==> src/rtl/sipo_deser_pkg.sv <==
// Shared definitions for the serial-in/parallel-out deserializer:
// default word width and the output-buffer state encoding.
package sipo_deser_pkg;

   localparam int WIDTH_DEF = 8;

   typedef enum logic {
      ST_EMPTY = 1'b0,
      ST_FULL  = 1'b1
   } buf_state_e;

endpackage : sipo_deser_pkg

==> src/rtl/sipo_deser_bit_cntr.sv <==
// Modulo-WIDTH bit position counter. wrap flags the edge on which the
// last bit of a word is being taken.
module bit_cntr #(
   parameter int WIDTH = 8,
   parameter int CNT_W = $clog2(WIDTH)
) (
   input  logic             clk,
   input  logic             res,
   input  logic             clr,
   input  logic             en,
   output logic [CNT_W-1:0] count,
   output logic             wrap
);

   localparam logic [CNT_W-1:0] LAST = CNT_W'(WIDTH - 1);

   logic [CNT_W-1:0] count_q;

   always_ff @(posedge clk or posedge res) begin
      if (res) begin
         count_q <= '0;
      end else if (clr) begin
         count_q <= '0;
      end else if (en) begin
         // Explicit wrap keeps the counter correct even if CNT_W is wider.
         count_q <= (count_q == LAST) ? '0 : count_q + CNT_W'(1);
      end
   end

   assign count = count_q;
   assign wrap  = en && (count_q == LAST);

endmodule : bit_cntr

==> src/rtl/sipo_deser.sv <==
// Serial-to-parallel deserializer: shifts d in LSB first on each en strobe and
// hands completed words to a consumer through a one-deep output buffer.
module sipo_deser
   import sipo_deser_pkg::*;
#(
   parameter int WIDTH = WIDTH_DEF,
   parameter int CNT_W = $clog2(WIDTH)
) (
   input  logic             clk,
   input  logic             res,
   input  logic             en,
   input  logic             d,
   input  logic             clr,
   input  logic             ready,
   output logic [WIDTH-1:0] out,
   output logic             valid,
   output logic             ovr
);

   // Handshake: valid=1 means out holds a word not yet consumed. A word is
   // consumed on any edge where valid=1 and ready=1; ready is ignored while
   // valid=0. A word completing while valid=1 and ready=0 is dropped and ovr
   // latches until clr or res.

   buf_state_e       state, state_nxt;
   logic [WIDTH-1:0] shreg;
   logic [WIDTH-1:0] shreg_nxt;
   logic [WIDTH-1:0] out_q;
   logic             ovr_q;
   logic [CNT_W-1:0] count;
   logic             wrap;
   logic             completion;
   logic             load_out;
   logic             set_ovr;

   bit_cntr #(
      .WIDTH (WIDTH),
      .CNT_W (CNT_W)
   ) u_bit_cntr (
      .clk   (clk),
      .res   (res),
      .clr   (clr),
      .en    (en),
      .count (count),
      .wrap  (wrap)
   );

   assign completion = wrap;
   assign shreg_nxt  = {d, shreg[WIDTH-1:1]};

   always_ff @(posedge clk or posedge res) begin
      if (res) begin
         shreg <= '0;
      end else if (clr) begin
         shreg <= '0;
      end else if (en) begin
         shreg <= shreg_nxt;
      end
   end

   // FSM: state register
   always_ff @(posedge clk or posedge res) begin
      if (res) begin
         state <= ST_EMPTY;
      end else begin
         state <= state_nxt;
      end
   end

   // FSM: next-state logic
   always_comb begin
      state_nxt = state;
      if (clr) begin
         state_nxt = ST_EMPTY;
      end else begin
         case (state)
            ST_EMPTY: if (completion) state_nxt = ST_FULL;
            ST_FULL:  if (ready && !completion) state_nxt = ST_EMPTY;
            default:  state_nxt = ST_EMPTY;
         endcase
      end
   end

   // FSM: output decode
   always_comb begin
      valid    = 1'b0;
      load_out = 1'b0;
      set_ovr  = 1'b0;
      case (state)
         ST_EMPTY: begin
            load_out = completion && !clr;
         end
         ST_FULL: begin
            valid    = 1'b1;
            load_out = completion && ready && !clr;
            set_ovr  = completion && !ready && !clr;
         end
         default: begin
            valid = 1'b0;
         end
      endcase
   end

   // out holds through clr; only reset or a delivered word changes it.
   always_ff @(posedge clk or posedge res) begin
      if (res) begin
         out_q <= '0;
      end else if (load_out) begin
         out_q <= shreg_nxt;
      end
   end

   always_ff @(posedge clk or posedge res) begin
      if (res) begin
         ovr_q <= 1'b0;
      end else if (clr) begin
         ovr_q <= 1'b0;
      end else if (set_ovr) begin
         ovr_q <= 1'b1;
      end
   end

   assign out = out_q;
   assign ovr = ovr_q;

   a_wrap_consistent : assert property (@(posedge clk) disable iff (res)
      wrap == (en && (count == CNT_W'(WIDTH - 1))));

   a_ovr_sticky : assert property (@(posedge clk) disable iff (res)
      (ovr && !clr) |=> ovr);

   a_valid_drop : assert property (@(posedge clk) disable iff (res)
      (valid && !ready && !clr) |=> valid);

endmodule : sipo_deser

==> config.mk <==
export PLATFORM = ihp-sg13g2
export DESIGN_NAME = sipo_deser
export DESIGN_NICKNAME = d
export VERILOG_FILES = /design/src/rtl/sipo_deser_pkg.sv /design/src/rtl/sipo_deser_bit_cntr.sv /design/src/rtl/sipo_deser.sv
export SDC_FILE = /design/constraint.sdc
export NUM_CORES = 1
export LEC_CHECK = 0
export ABC_CLOCK_PERIOD_IN_PS = 1000
export BUFFER_PORTS_ARGS = -buffer_cell sg13g2_buf_2
export CAP_MARGIN = 20
export CORE_AREA = 24 24 87 90
export CTS_CLUSTER_SIZE = 5
export DETAILED_ROUTE_END_ITERATION = 10
export DIE_AREA = 0 0 111 114
export PLACE_DENSITY = 0.66
export REMOVE_ABC_BUFFERS = 1
export SKIP_CTS_REPAIR_TIMING = 1
export SLEW_MARGIN = 10
export SYNTH_ARGS = -nofsm -noshare
export SYNTH_HDL_FRONTEND = slang
export SYNTH_HIERARCHICAL = 1
export SYNTH_SLANG_ARGS = --single-unit
export TNS_END_PERCENT = 30
==> constraint.sdc <==
create_clock -name clk -period 1 [get_ports clk]
set_input_delay 0.1 -clock clk [delete_from_list [all_inputs] [get_ports clk]]
set_output_delay 0.1 -clock clk [all_outputs]
set_load 0.01 [all_outputs]
==> ihp-sg13g2_excerpts/config.mk <==
# Excerpt of ihp-sg13g2/config.mk
# A value set with ?= is a default, which the design's own settings replace.
export DONT_USE_CELLS += \
sg13g2_lgcp_1 \
sg13g2_sighold \
sg13g2_slgcp_1 \
sg13g2_dfrbp_2
export IO_PLACER_V ?= Metal2
export IO_PLACER_H ?= Metal3
export CORE_MARGIN ?= 17.5
export PLACE_DENSITY ?= 0.65
export MIN_ROUTING_LAYER    ?= Metal2
export MAX_ROUTING_LAYER    ?= Metal5
==> ihp-sg13g2_excerpts/tech.lef <==
# Excerpt of ihp-sg13g2/lef/sg13g2_tech.lef
LAYER Metal1
  TYPE ROUTING ;
  DIRECTION HORIZONTAL ;
  PITCH 0.42 ;
  WIDTH 0.16 ;
END Metal1
LAYER Metal2
  TYPE ROUTING ;
  DIRECTION VERTICAL ;
  PITCH 0.48 ;
  WIDTH 0.20 ;
END Metal2
LAYER Metal3
  TYPE ROUTING ;
  DIRECTION HORIZONTAL ;
  PITCH 0.42 ;
  WIDTH 0.20 ;
END Metal3
LAYER Metal4
  TYPE ROUTING ;
  DIRECTION VERTICAL ;
  PITCH 0.48 ;
  WIDTH 0.20 ;
END Metal4
LAYER Metal5
  TYPE ROUTING ;
  DIRECTION HORIZONTAL ;
  PITCH 0.42 ;
  WIDTH 0.20 ;
END Metal5
# Excerpt of ihp-sg13g2/lef/sg13g2_stdcell.lef
SITE CoreSite
  CLASS CORE ;
  SIZE 0.48 BY 3.78 ;
END CoreSite
==> ihp-sg13g2_excerpts/setRC.tcl <==
# Excerpt of ihp-sg13g2/setRC.tcl
# kohm/um and pF/um, for estimates until the routed wires are extracted.
set_layer_rc -layer Metal2 -resistance 2.53519E-03 -capacitance 1.69121E-04
set_layer_rc -layer Metal3 -resistance 1.54329E-03 -capacitance 1.82832E-04
set_layer_rc -layer Metal4 -resistance 6.31424E-04 -capacitance 1.66454E-04
set_layer_rc -layer Metal5 -resistance 6.84051E-04 -capacitance 8.57431E-05
set_wire_rc -signal -resistance 2.07259E-03 -capacitance 1.73072E-04
set_wire_rc -clock -resistance 2.48603E-03 -capacitance 1.44812E-04
==> ihp-sg13g2_excerpts/cells.lib <==
/* An excerpt, not the whole library; the values are those that the flow read. It holds, for a
   selection of cell families, the type with the most instances after synthesis of run 1. Some cells
   of the worst setup path after layout of run 1 are included. Some of that path's arcs have their
   delay table, with only the index points near the path's slews and loads. Where several tables fit
   an arc's edges, the slowest sets its delay; tables that set no delay on this path are left out.
   The other tables are samples, cut to their first index points. Everything else is left out. */
/* ihp-sg13g2/lib/sg13g2_stdcell_typ_1p20V_25C.lib */
library (sg13g2_stdcell_typ_1p20V_25C) {
  delay_model : table_lookup;
  capacitive_load_unit (1,pf);
  leakage_power_unit : "1pW";
  time_unit : "1ns";
  voltage_unit : "1V";
  nom_temperature : 25;
  nom_voltage : 1.2;
  operating_conditions (sg13g2_stdcell_typ_1p20V_25C) {
    process : 1;
    temperature : 25;
    voltage : 1.2;
  }
  power_lut_template (POWER_7x7ds1) {
    variable_1 : input_transition_time;
    variable_2 : total_output_net_capacitance;
  }
  lu_table_template (TIMING_DELAY_7x7ds1) {
    variable_1 : input_net_transition;
    variable_2 : total_output_net_capacitance;
  }
  power_lut_template (passive_POWER_7x1ds1) {
    variable_1 : input_transition_time;
  }
  cell (sg13g2_a21oi_1) {
    area : 9.072;
    cell_leakage_power : 114.477;
    pin (Y) {
      direction : "output";
      function : "!((A1*A2)+B1)";
    }
    pin (A1) {
      direction : "input";
      capacitance : 0.00301392;
    }
    pin (A2) {
      direction : "input";
      capacitance : 0.00304949;
    }
    pin (B1) {
      direction : "input";
      capacitance : 0.00287829;
    }
  }
  cell (sg13g2_buf_4) {
    area : 14.5152;
    pin (X) {
      direction : "output";
      function : "A";
      timing () {
        related_pin : "A";
        timing_sense : positive_unate;
        timing_type : combinational;
        cell_fall (TIMING_DELAY_7x7ds1) {
          index_1 ("0.0186, 0.0966");
          index_2 ("0.001, 0.0936");
          values ( \
            "0.0624446, 0.126646", \
            "0.0998451, 0.165055" \
          );
        }
      }
    }
    pin (A) {
      direction : "input";
      capacitance : 0.00370215;
    }
  }
  cell (sg13g2_dfrbpq_1) {
    area : 48.9888;
    cell_leakage_power : 510.516;
    pin (Q) {
      direction : "output";
      function : "IQ";
      timing () {
        related_pin : "CLK";
        timing_sense : non_unate;
        timing_type : rising_edge;
        cell_rise (TIMING_DELAY_7x7ds1) {
          index_1 ("0.0186, 0.0966");
          index_2 ("0.001, 0.0234, 0.039");
          values ( \
            "0.156312, 0.221556, 0.264872", \
            "0.193883, 0.259702, 0.303134" \
          );
        }
      }
    }
    pin (CLK) {
      direction : "input";
      capacitance : 0.00276968;
      internal_power () {
        rise_power (passive_POWER_7x1ds1) {
          index_1 ("0.0186, 0.0966, 0.174");
          values ( \
            "0.0110468, 0.0106605, 0.0106869" \
          );
        }
      }
    }
    pin (D) {
      direction : "input";
      capacitance : 0.00141962;
    }
    pin (RESET_B) {
      direction : "input";
      capacitance : 0.00508666;
    }
    ff (IQ,IQN) {
      clear : "RESET_B'";
      clocked_on : "CLK";
      next_state : "D";
    }
  }
  cell (sg13g2_mux2_1) {
    area : 18.144;
    cell_leakage_power : 246.339;
    pin (X) {
      direction : "output";
      function : "(!S*A0)+(S*A1)";
      timing () {
        related_pin : "S";
        timing_sense : negative_unate;
        timing_type : combinational;
        when : "(A0 * !A1)";
        cell_rise (TIMING_DELAY_7x7ds1) {
          index_1 ("0.0186, 0.0966");
          index_2 ("0.001, 0.0234");
          values ( \
            "0.115562, 0.184804", \
            "0.148863, 0.218209" \
          );
        }
      }
      internal_power () {
        related_pin : "S";
        rise_power (POWER_7x7ds1) {
          index_1 ("0.0186, 0.0966, 0.174");
          index_2 ("0.001, 0.0234");
          values ( \
            "0.00907677, 0.00945737", \
            "0.00898543, 0.00934673", \
            "0.00895423, 0.00924473" \
          );
        }
      }
    }
    pin (A0) {
      direction : "input";
      capacitance : 0.00278055;
    }
    pin (A1) {
      direction : "input";
      capacitance : 0.00288461;
    }
    pin (S) {
      direction : "input";
      capacitance : 0.00505031;
    }
  }
  cell (sg13g2_nand2_1) {
    area : 7.2576;
    cell_leakage_power : 81.2456;
    pin (Y) {
      direction : "output";
      function : "!(A*B)";
    }
    pin (A) {
      direction : "input";
      capacitance : 0.00288593;
    }
    pin (B) {
      direction : "input";
      capacitance : 0.00297812;
    }
  }
  cell (sg13g2_nand3_1) {
    area : 9.072;
    pin (Y) {
      direction : "output";
      function : "!(A*B*C)";
      timing () {
        related_pin : "B";
        timing_sense : negative_unate;
        timing_type : combinational;
        cell_fall (TIMING_DELAY_7x7ds1) {
          index_1 ("0.0186, 0.0966, 0.174");
          index_2 ("0.001, 0.0234, 0.039");
          values ( \
            "0.0533148, 0.188643, 0.281644", \
            "0.0793009, 0.223065, 0.316535", \
            "0.0964369, 0.254611, 0.349713" \
          );
        }
      }
    }
    pin (A) {
      direction : "input";
      capacitance : 0.00287977;
    }
    pin (B) {
      direction : "input";
      capacitance : 0.00300949;
    }
    pin (C) {
      direction : "input";
      capacitance : 0.00297917;
    }
  }
  cell (sg13g2_nor2_1) {
    area : 7.2576;
    pin (Y) {
      direction : "output";
      function : "!(A+B)";
      timing () {
        related_pin : "B";
        timing_sense : negative_unate;
        timing_type : combinational;
        cell_rise (TIMING_DELAY_7x7ds1) {
          index_1 ("0.0966, 0.174");
          index_2 ("0.001, 0.0234, 0.039");
          values ( \
            "0.0583183, 0.203188, 0.293381", \
            "0.0706742, 0.236449, 0.327929" \
          );
        }
      }
    }
    pin (A) {
      direction : "input";
      capacitance : 0.00304068;
    }
    pin (B) {
      direction : "input";
      capacitance : 0.00291906;
    }
  }
}
**Use of the excerpt's cells after synthesis of run 1**

Cells by type:

| cell | count | area of all instances (µm²) |
|---|---|---|
| dfrbpq_1 | 20 | 979.8 |
| a21oi_1 | 9 | 81.6 |
| mux2_1 | 8 | 145.2 |
| nand2_1 | 8 | 58.1 |
| nor2_1 | 5 | 36.3 |
| buf_4 | 1 | 14.5 |
| nand3_1 | 1 | 9.1 |
| types not in the excerpt (9) | 19 | 196.0 |
| total | 71 | 1520.5 |

**Cell delays on the worst setup path of the routed design of run 1**

With extracted wires. A load is pins plus wire; the timer also models wire resistance, so a delay can differ from the table's value at that load.

- Path kind: register to register
- Launch clock arrival: 0.1869 ns

Arc by arc:

| cell | pins | edges | wire delay to the input (ns) | input transition (ns) | fanout | load (pF) | arc delay (ns) |
|---|---|---|---|---|---|---|---|
| dfrbpq_1 | CLK->Q | rise->rise | 0.0000 | 0.0542 | 2 | 0.0132 | 0.2091 |
| nand3_1 | B->Y | rise->fall | 0.0001 | 0.0624 | 2 | 0.0094 | 0.1203 |
| nor2_1 | B->Y | fall->rise | 0.0001 | 0.1009 | 2 | 0.0069 | 0.0974 |
| nand3b_1 | B->Y | rise->fall | 0.0000 | 0.0851 | 1 | 0.0042 | 0.0976 |
| buf_4 | A->X | fall->fall | 0.0000 | 0.0663 | 8 | 0.0507 | 0.1198 |
| mux2_1 | S->X | fall->rise | 0.0003 | 0.0530 | 1 | 0.0059 | 0.1453 |

- Data arrival time: 0.9771 ns
- Required time: 1.0732 ns
- Path slack: 0.0961 ns

==> results.sh, run 1 <==
export IMPL_cap_viol_max_count=0
export IMPL_synth_area_top_cells="dfrbpq_1, mux2_1, a21oi_1"
export IMPL_hold_class="in -> reg"
export IMPL_synth_avg_cell_area_um2=21.4
export IMPL_die_w_um=111
export IMPL_synth_top_cell_by_area="dfrbpq_1"
export IMPL_n_tap_cell=0
export IMPL_stdcell_area_um2=1720
export IMPL_worstSetupStartpointType="flop"
export IMPL_hpwl_mm=1.78
export IMPL_initial_core_util_pct=40.0
export IMPL_path_clk_slew_ns=0.06
export IMPL_routed_wl_metal4_um=4
export IMPL_drive_gt1_share_pct=26.3
export IMPL_antenna_found_initial=0
export IMPL_yosysUniqueCellTypes=16
export IMPL_max_slew_margin_pct=93.3
export IMPL_max_stage_delay_ns=0.21
export IMPL_synth_common_cells="dfrbpq_1, a21oi_1, mux2_1, nand2_1, nand2b_1"
export IMPL_drv_fanout=0
export IMPL_worstPathMaxFanout=8
export IMPL_end_kind="flop"
export IMPL_portBuffers=15
export IMPL_timing_fmax_mhz=1110
export IMPL_synth_cells=71
export IMPL_critPathRequiredTime_ns=1.07
export IMPL_clock_sinks=20
export IMPL_finalCritPeriodShare_pct=90.4
export IMPL_fin_skew_ns=0.00435
export IMPL_grt_pass1_wl_mm=3.68
export IMPL_wl_metal3_mm=1.05
export IMPL_clk_latency_ns=0.19
export IMPL_path_delay_family="simple AND/OR/NAND/NOR gates"
export IMPL_yosys_warnings=4
export IMPL_wl_metal2_mm=1.19
export IMPL_synth_ff_type="dfrbpq_1"
export IMPL_synth_area_um2=1520
export IMPL_wl_per_cell_um=23.7
export IMPL_antenna_diode_count=0
export IMPL_placed_area_um2=1670
export IMPL_dp_cells=90
export IMPL_dr_pass1_iters=3
export IMPL_yosysMostFrequentCell="dfrbpq_1"
export IMPL_grt_use_total_pct=2.83
export IMPL_vias=522
export IMPL_cts_buffers=5
export IMPL_finalNonFillerCells=95
export IMPL_power_density_nw_per_um2=814
export IMPL_cts_max_level=2
export IMPL_yosysTopAreaCellShare_pct=64.4
export IMPL_slew_viol_final=0
export IMPL_grt_max_degree=9
export IMPL_yosys_register_bits=20
export IMPL_worst_setup_path_type="reg -> reg"
export IMPL_gp_congestion=0.517
export IMPL_die_area_um2=12700
export IMPL_hold_viol=0
export IMPL_ir_worst_vdd_mv=3.46
export IMPL_cts_root_buf="buf_2"
export IMPL_viasPerCell=5.49
export IMPL_drt_iter0_drc=35
export IMPL_rows=16
export IMPL_yosysSeqAreaShare_pct=64.4
export IMPL_grt_overflow_total=0
export IMPL_final_setup_tns_ns=0
export IMPL_grt_setup_unrepaired="no"
export IMPL_io_pins=16
export IMPL_clockBufferDepth=2
export IMPL_drcViolationCount=0
export IMPL_cts_tree="done"
export IMPL_first_global_vias=579
export IMPL_ant_nets=0
export IMPL_p_leak_nw=136
export IMPL_crit_chain="nand3_1, nor2_1, nand3b_1, buf_4, mux2_1"
export IMPL_fin_nets=103
export IMPL_final_min_clock_period_ns=0.904
export IMPL_wirelength_mm=2.25
export IMPL_area_growth_pct=13.1
export IMPL_outcome="finished clean"
export IMPL_whs_ns=0.0827
export IMPL_core_area_um2=3800
export IMPL_path_buf_inv=1
export IMPL_crit_slowest_cell="dfrbpq_1"
export IMPL_cp_arrival_ns=0.98
export IMPL_tightest_slew_ns=0.169
export IMPL_die_h_um=114
export IMPL_setup_viol=0
==> worst reg2reg max path: cells and delay by family, from the launching register on <==
| kind | cells | stage delay, ns |
|---|---|---|
| buffers and inverters | 1 | 0.12 |
| muxes | 1 | 0.15 |
| and+or+nand+nor | 3 | 0.32 |
| DFF | 1 | 0.21 |
==> routing by layer <==
metal	vias to the layer above	part of all wire, %	global-route usage (%)
Metal1	295	-	-
Metal2	225	53	6.83
Metal3	2	47	4.75
Metal4	0	0.18	0
Metal5	-	0	0
==> cell usage in the layout (no fill, tap or decap) <==
cell type | Yosys | final
nor2_1 | 5 | 5
dfrbpq_1 | 20 | 19
xor2_1 | 1 | 1
nand2b_1 | 7 | 7
dfrbpq_2 | 0 | 1
nand2_1 | 8 | 8
buf_1 | 1 | 4
xnor2_1 | 2 | 2
inv_1 | 4 | 4
a21oi_1 | 9 | 9
buf_2 | 0 | 22
nand3b_1 | 1 | 1
nand2b_2 | 1 | 1
mux2_1 | 8 | 8
buf_4 | 1 | 1
nand3_1 | 1 | 1
nor2b_1 | 1 | 1
==> sequential cells by signal, summed over array words and instances, names as in the netlist <==
signal	count
out	8
shreg	7
u_bit_cntr/count	3
ovr	1
state	1
==> kinds of logic (layout without fill, tap and decap cells) <==
| kind of cell | after synthesis | count (layout) | synth area share (%) |
|---|---|---|---|
| XOR/XNOR | 3 | 3 | 2.86 |
| buffers and inverters | 7 | 31 | 4.42 |
| AND/OR/NAND/NOR | 24 | 24 | 13.4 |
| multiplexers | 8 | 8 | 9.55 |
| flip-flops | 20 | 20 | 64.4 |
| AO/OA/AOI/OAI | 9 | 9 | 5.37 |
==> final timing paths <==
kind | start | end | slack [ns] | depth (start not counted)
max | u_bit_cntr/count[1] | out[4] | 0.1 | 5
min | clr | shreg[6] | 0.08 | 2
max reg2reg | u_bit_cntr/count[1] | out[4] | 0.1 | 5
min reg2reg | ovr | ovr | 0.29 | 2
max in group asynchronous | res | shreg[3] | 0.57 | 3
min in group asynchronous | res | u_bit_cntr/count[0] | 0.16 | 2
==> power by group <==
group / switching, mW / internal, mW
Combinational: 0.0270 / 0.0228
Clock: 0.154 / 0.0992
Sequential: 0.00628 / 1.09
Total: 0.187 / 1.21
==> metrics by stage <==
stage	utilization [%]	setup slack [ns]	total power, mW
finish	45.2	0.0961	1.40
global placement	43.8	0.0859	1.16
global route	45.2	0.0224	1.45
floorplan	-	-0.0461	1.14
detailed placement	43.8	0.0608	1.16
CTS	45.0	0.0365	1.41
==> layout make-up <==
cell class	instances	area, µm²
fillers	233	2080
inverters	4	21.8
flip-flops and latches	20	982
clock buffers	5	45.4
multi-input cells	44	474
repair buffers	22	198
Note: power is estimated with default switching activity, not from simulation.
==> run 2, diff against run 1 <==
--- a/config.mk
+++ b/config.mk
@@ -5,7 +5,7 @@
 export SDC_FILE = /design/constraint.sdc
 export NUM_CORES = 1
 export LEC_CHECK = 0
-export ABC_CLOCK_PERIOD_IN_PS = 1000
+export ABC_CLOCK_PERIOD_IN_PS = 1150
 export BUFFER_PORTS_ARGS = -buffer_cell sg13g2_buf_2
 export CAP_MARGIN = 20
 export CORE_AREA = 24 24 87 90
==> constraint.sdc (replaced) <==
create_clock -name clk -period 1.15 [get_ports clk]
set_input_delay 0.115 -clock clk [delete_from_list [all_inputs] [get_ports clk]]
set_output_delay 0.115 -clock clk [all_outputs]
set_load 0.01 [all_outputs]
==> run 2 against run 1 <==
Hold slack gained 0.024 ns. Non-clock buffer count shrank 1. Sequential share of layout area grew 0.50 points. Cell count shrank 1.1%. Largest power group unchanged. Critical endpoint is now out[2]. Largest cell class unchanged.
==> results.sh, run 2 (synthesis results as in run 1) <==
export IMPL_outcome="finished clean"
export IMPL_antenna_found_initial=0
export IMPL_final_cell_mix="buf_2, dfrbpq_1, a21oi_1"
export IMPL_p_int_mw=1.05
export IMPL_cts_buffers=5
export IMPL_max_slew_margin_pct=93.2
export IMPL_drt_iter0_drc=33
export IMPL_grt_max_degree=9
export IMPL_fin_nets=102
export IMPL_p_sw_share_pct=13.4
export IMPL_worstSetupStartpointType="flop"
export IMPL_cts_max_level=2
export IMPL_wl_metal3_mm=1.06
export IMPL_cts_root_buf="buf_2"
export IMPL_grt_pass1_wl_mm=3.74
export IMPL_vias=534
export IMPL_clk_latency_ns=0.19
export IMPL_path_clk_slew_ns=0.06
export IMPL_wl_per_cell_um=24.1
export IMPL_place_ws_ns=0.0650
export IMPL_setup_viol=0
export IMPL_rows=16
export IMPL_io_pins=16
export IMPL_grt_setup_unrepaired="no"
export IMPL_n_tap_cell=0
export IMPL_final_min_clock_period_ns=1.01
export IMPL_cap_viol_max_count=0
export IMPL_crit_chain="nand3_1, nor2_1, nand3b_1, buf_2, mux2_1"
export IMPL_die_h_um=114
export IMPL_r2r_start="u_bit_cntr/count[0]"
export IMPL_tightest_slew_ns=0.171
export IMPL_hold_viol=0
export IMPL_slew_viol_final=0
export IMPL_setup_worst_path_start="u_bit_cntr/count[0]"
export IMPL_die_area_um2=12700
export IMPL_hold_class="in -> reg"
export IMPL_n_fill_cell=235
export IMPL_finalCritPeriodShare_pct=87.9
export IMPL_die_w_um=111
export IMPL_core_area_um2=3800
export IMPL_worstPathMaxFanout=8
export IMPL_final_setup_tns_ns=0
export IMPL_wl_metal2_mm=1.13
export IMPL_power_density_nw_per_um2=715
export IMPL_grt_use_total_pct=2.86
export IMPL_ant_nets=0
export IMPL_end_kind="flop"
export IMPL_hold_start="clr"
export IMPL_finalNonFillerCells=94
export IMPL_combPwrFrac_pct=3.5
export IMPL_ir_worst_vdd_mv=3.37
export IMPL_routed_wl_metal4_um=76
export IMPL_timing_fmax_mhz=989
export IMPL_antenna_diode_count=0
export IMPL_cp_arrival_ns=1.08
export IMPL_area_growth_pct=11.9
export IMPL_p_seq_share_pct=78.3
export IMPL_largest_reg_flops=8
export IMPL_cts_tree="done"
export IMPL_dp_cells=89
export IMPL_whs_ns=0.107
export IMPL_initial_core_util_pct=40.0
export IMPL_hpwl_mm=1.82
export IMPL_clock_sinks=20
export IMPL_layout_commonest_cell="buf_2"
export IMPL_reg2reg_slack_ns=0.14
export IMPL_worst_setup_path_type="reg -> reg"
export IMPL_portBuffers=15
export IMPL_clockPowerShare_pct=18.1
export IMPL_drive_gt1_share_pct=23.4
export IMPL_drcViolationCount=0
export IMPL_viasPerCell=5.68
export IMPL_max_stage_delay_ns=0.22
export IMPL_wirelength_mm=2.26
export IMPL_grt_overflow_total=0
export IMPL_clockBufferDepth=2
export IMPL_gp_congestion=0.515
export IMPL_drv_fanout=0
export IMPL_critPathRequiredTime_ns=1.22
export IMPL_dr_pass1_iters=4
export IMPL_crit_slowest_cell="dfrbpq_1"
export IMPL_fin_skew_ns=0.00317
export IMPL_p_leak_nw=138
export IMPL_layout_setup_ws_ns=0.139
export IMPL_first_global_vias=585
export IMPL_p_sw_mw=0.163
## run 2: cell type report
cell class / count / area, µm² / area share, %
Inverter: 4 / 21.8 / 1.28
Multi-Input combinational cell: 44 / 474 / 27.8
Clock buffer: 5 / 45.4 / 2.67
Sequential cell: 20 / 980 / 57.6
Timing Repair Buffer: 21 / 181 / 10.7
## run 2: routing by layer
layer | global-route usage (%) | up-vias | share of wire (%)
Metal1 | - | 296 | -
Metal2 | 6.75 | 228 | 50
Metal3 | 4.66 | 10 | 47
Metal4 | 0.347 | 0 | 3.4
Metal5 | 0 | - | 0
## run 2: per-stage QoR
step	utilization [%]	area [µm²]	total power, mW
2_1_floorplan	-	1480	0.989
5_1_grt	44.8	1700	1.26
6_report	44.8	1700	1.22
4_1_cts	44.7	1700	1.22
3_3_place_gp	43.5	1650	1.01
3_5_place_dp	43.5	1650	1.01
## run 2: worst max-delay path: cells and delay by family, from the launching register on
| kind | cells | cell delay, ns |
|---|---|---|
| buffers and inverters | 1 | 0.15 |
| and+or+nand+nor | 3 | 0.37 |
| muxes | 1 | 0.15 |
| DFF | 1 | 0.22 |
## run 2: final timing paths
check,to,cells past startpoint
min in group asynchronous,u_bit_cntr/count[0],2
worst min-delay path,shreg[5],2
worst max-delay path,out[2],5
max in group asynchronous,shreg[3],3
worst min register to register,ovr,2
worst max register to register,out[2],5
## run 2: power by group through the flow
stage	logic (mW)	clock network, mW	registers [mW]
2_1_floorplan	0.0219	0	0.967
3_3_place_gp	0.0419	0	0.968
3_5_place_dp	0.0437	0	0.969
4_1_cts	0.0438	0.225	0.953
5_1_grt	0.0482	0.259	0.951
6_report	0.0429	0.221	0.953
==> run 3, diff against run 2 <==
--- a/config.mk
+++ b/config.mk
@@ -13,6 +13,7 @@
 export DETAILED_ROUTE_END_ITERATION = 10
 export DIE_AREA = 0 0 111 114
 export PLACE_DENSITY = 0.66
+export RECOVER_POWER = 100
 export REMOVE_ABC_BUFFERS = 1
 export SKIP_CTS_REPAIR_TIMING = 1
 export SLEW_MARGIN = 10
==> constraint.sdc (replaced) <==
create_clock -name clk -period 1.15 [get_ports clk]
set_input_delay 0.345 -clock clk [delete_from_list [all_inputs] [get_ports clk]]
set_output_delay 0.345 -clock clk [all_outputs]
set_load 0.01 [all_outputs]
==> run 3 against run 2 <==
Sequential cell count unchanged. Via count down 1.3%. Hold slack better by 0.19 ns. Fmax up 11%. Non-clock buffer count up 2. Register-to-register slack better by 0.10 ns. Cell count up 2.1%. Power up 0.12%. Wire length down 2.0%. Die area unchanged. Largest cell class unchanged.
==> results.sh, run 3 (synthesis results as in run 1) <==
export IMPL_rows=16
export IMPL_hold_class="reg -> reg"
export IMPL_drv_fanout=0
export IMPL_grt_setup_unrepaired="no"
export IMPL_hpwl_mm=1.73
export IMPL_clk_latency_ns=0.19
export IMPL_drcViolationCount=0
export IMPL_hold_viol=0
export IMPL_die_area_um2=12700
export IMPL_final_cell_mix="dfrbpq_1, buf_1, a21oi_1"
export IMPL_cts_max_level=2
export IMPL_core_area_um2=3800
export IMPL_initial_core_util_pct=40.0
export IMPL_tightest_slew_ns=0.183
export IMPL_finalCritPeriodShare_pct=79.2
export IMPL_crit_slowest_cell="dfrbpq_1"
export IMPL_max_stage_delay_ns=0.22
export IMPL_power_density_nw_per_um2=717
export IMPL_n_fill_cell=229
export IMPL_die_w_um=111
export IMPL_worst_setup_path_type="reg -> reg"
export IMPL_critPathRequiredTime_ns=1.22
export IMPL_drive_gt1_share_pct=10.4
export IMPL_grt_use_total_pct=2.88
export IMPL_cts_root_buf="buf_2"
export IMPL_outcome="finished clean"
export IMPL_final_min_clock_period_ns=0.911
export IMPL_worstSetupStartpointType="flop"
export IMPL_power_mw=1.22
export IMPL_grt_max_degree=9
export IMPL_first_global_vias=604
export IMPL_worstPathMaxFanout=8
export IMPL_fin_skew_ns=0.00134
export IMPL_setup_viol=0
export IMPL_clock_sinks=20
export IMPL_stdcell_area_um2=1700
export IMPL_wirelength_mm=2.22
export IMPL_cts_buffers=5
export IMPL_viasPerCell=5.49
export IMPL_largest_reg_flops=8
export IMPL_die_h_um=114
export IMPL_cp_arrival_ns=0.99
export IMPL_area_growth_pct=11.8
export IMPL_crit_chain="nand3_1, nor2_1, nand3b_1, buf_4, mux2_1"
export IMPL_max_slew_margin_pct=92.7
export IMPL_grt_overflow_total=0
export IMPL_finalNonFillerCells=96
export IMPL_antenna_found_initial=0
export IMPL_clockBufferDepth=2
export IMPL_wl_per_cell_um=23.1
export IMPL_drt_iter0_drc=40
export IMPL_gp_congestion=0.519
export IMPL_grt_pass1_wl_mm=3.82
export IMPL_vias=527
export IMPL_slew_viol_final=0
export IMPL_layout_commonest_cell="dfrbpq_1"
export IMPL_dp_cells=91
export IMPL_cts_tree="done"
export IMPL_timing_fmax_mhz=1100
export IMPL_placed_area_um2=1690
export IMPL_end_kind="flop"
export IMPL_antenna_diode_count=0
export IMPL_ir_worst_vdd_mv=3.51
export IMPL_cap_viol_max_count=0
export IMPL_ant_nets=0
export IMPL_path_clk_slew_ns=0.05
export IMPL_fin_nets=104
export IMPL_p_leak_nw=138
export IMPL_dr_pass1_iters=2
export IMPL_portBuffers=15
export IMPL_io_pins=16
export IMPL_n_tap_cell=0
run 3: changes by cell type in the layout (fill, tap and decap cells not counted), sizes merged:
cell,change
buf,+2
run 3: stage by stage:
stage | utilization [%] | TNS [ns] | worst slack, ns | hold slack (ns)
after global placement | 44.6 | 0 | 0.0720 | 0.274
after floorplan | - | -0.363 | -0.0454 | 0.275
after detailed placement | 44.6 | 0 | 0.0687 | 0.284
after CTS | 45.8 | 0 | 0.233 | 0.300
final | 44.7 | 0 | 0.239 | 0.297
after global routing | 44.7 | 0 | 0.154 | 0.316
run 3: worst paths after layout:
kind	depth (start not counted)	endpoint	slack, ns	start
worst max-delay path	5	out[4]	0.24	u_bit_cntr/count[0]
worst min-delay path	2	ovr	0.30	ovr
worst max register to register	5	out[4]	0.24	u_bit_cntr/count[0]
worst min register to register	2	ovr	0.30	ovr
max in group asynchronous	3	out[3]	0.41	res
min in group asynchronous	2	u_bit_cntr/count[2]	0.42	res
run 3: routing by layer:
layer | vias up | track usage (%) | wire length (µm)
Metal1 | 299 | - | -
Metal2 | 228 | 7.02 | 1170
Metal3 | 0 | 4.77 | 1050
Metal4 | 0 | 0 | 0
Metal5 | - | 0 | 0
run 3: critical path: cells and delay by family, from the launching register on:
kind | cells | cell delay (ns)
and+or+nand+nor | 3 | 0.32
DFF | 1 | 0.22
muxes | 1 | 0.14
buffers and inverters | 1 | 0.12
run 3: area by class of cell:
cell class / instances / area, µm² / share of cell area (%)
Clock buffer: 5 / 45.4 / 2.67
Sequential cell: 20 / 980 / 57.6
Multi-Input combinational cell: 44 / 474 / 27.9
Timing Repair Buffer: 23 / 180 / 10.6
Inverter: 4 / 21.8 / 1.28
run 3: report_power, final:
part	total, mW	switching, mW	internal (mW)
logic	0.0426	0.0239	0.0187
registers	0.953	0.00512	0.948
clock network	0.223	0.136	0.0863
total	1.22	0.165	1.05
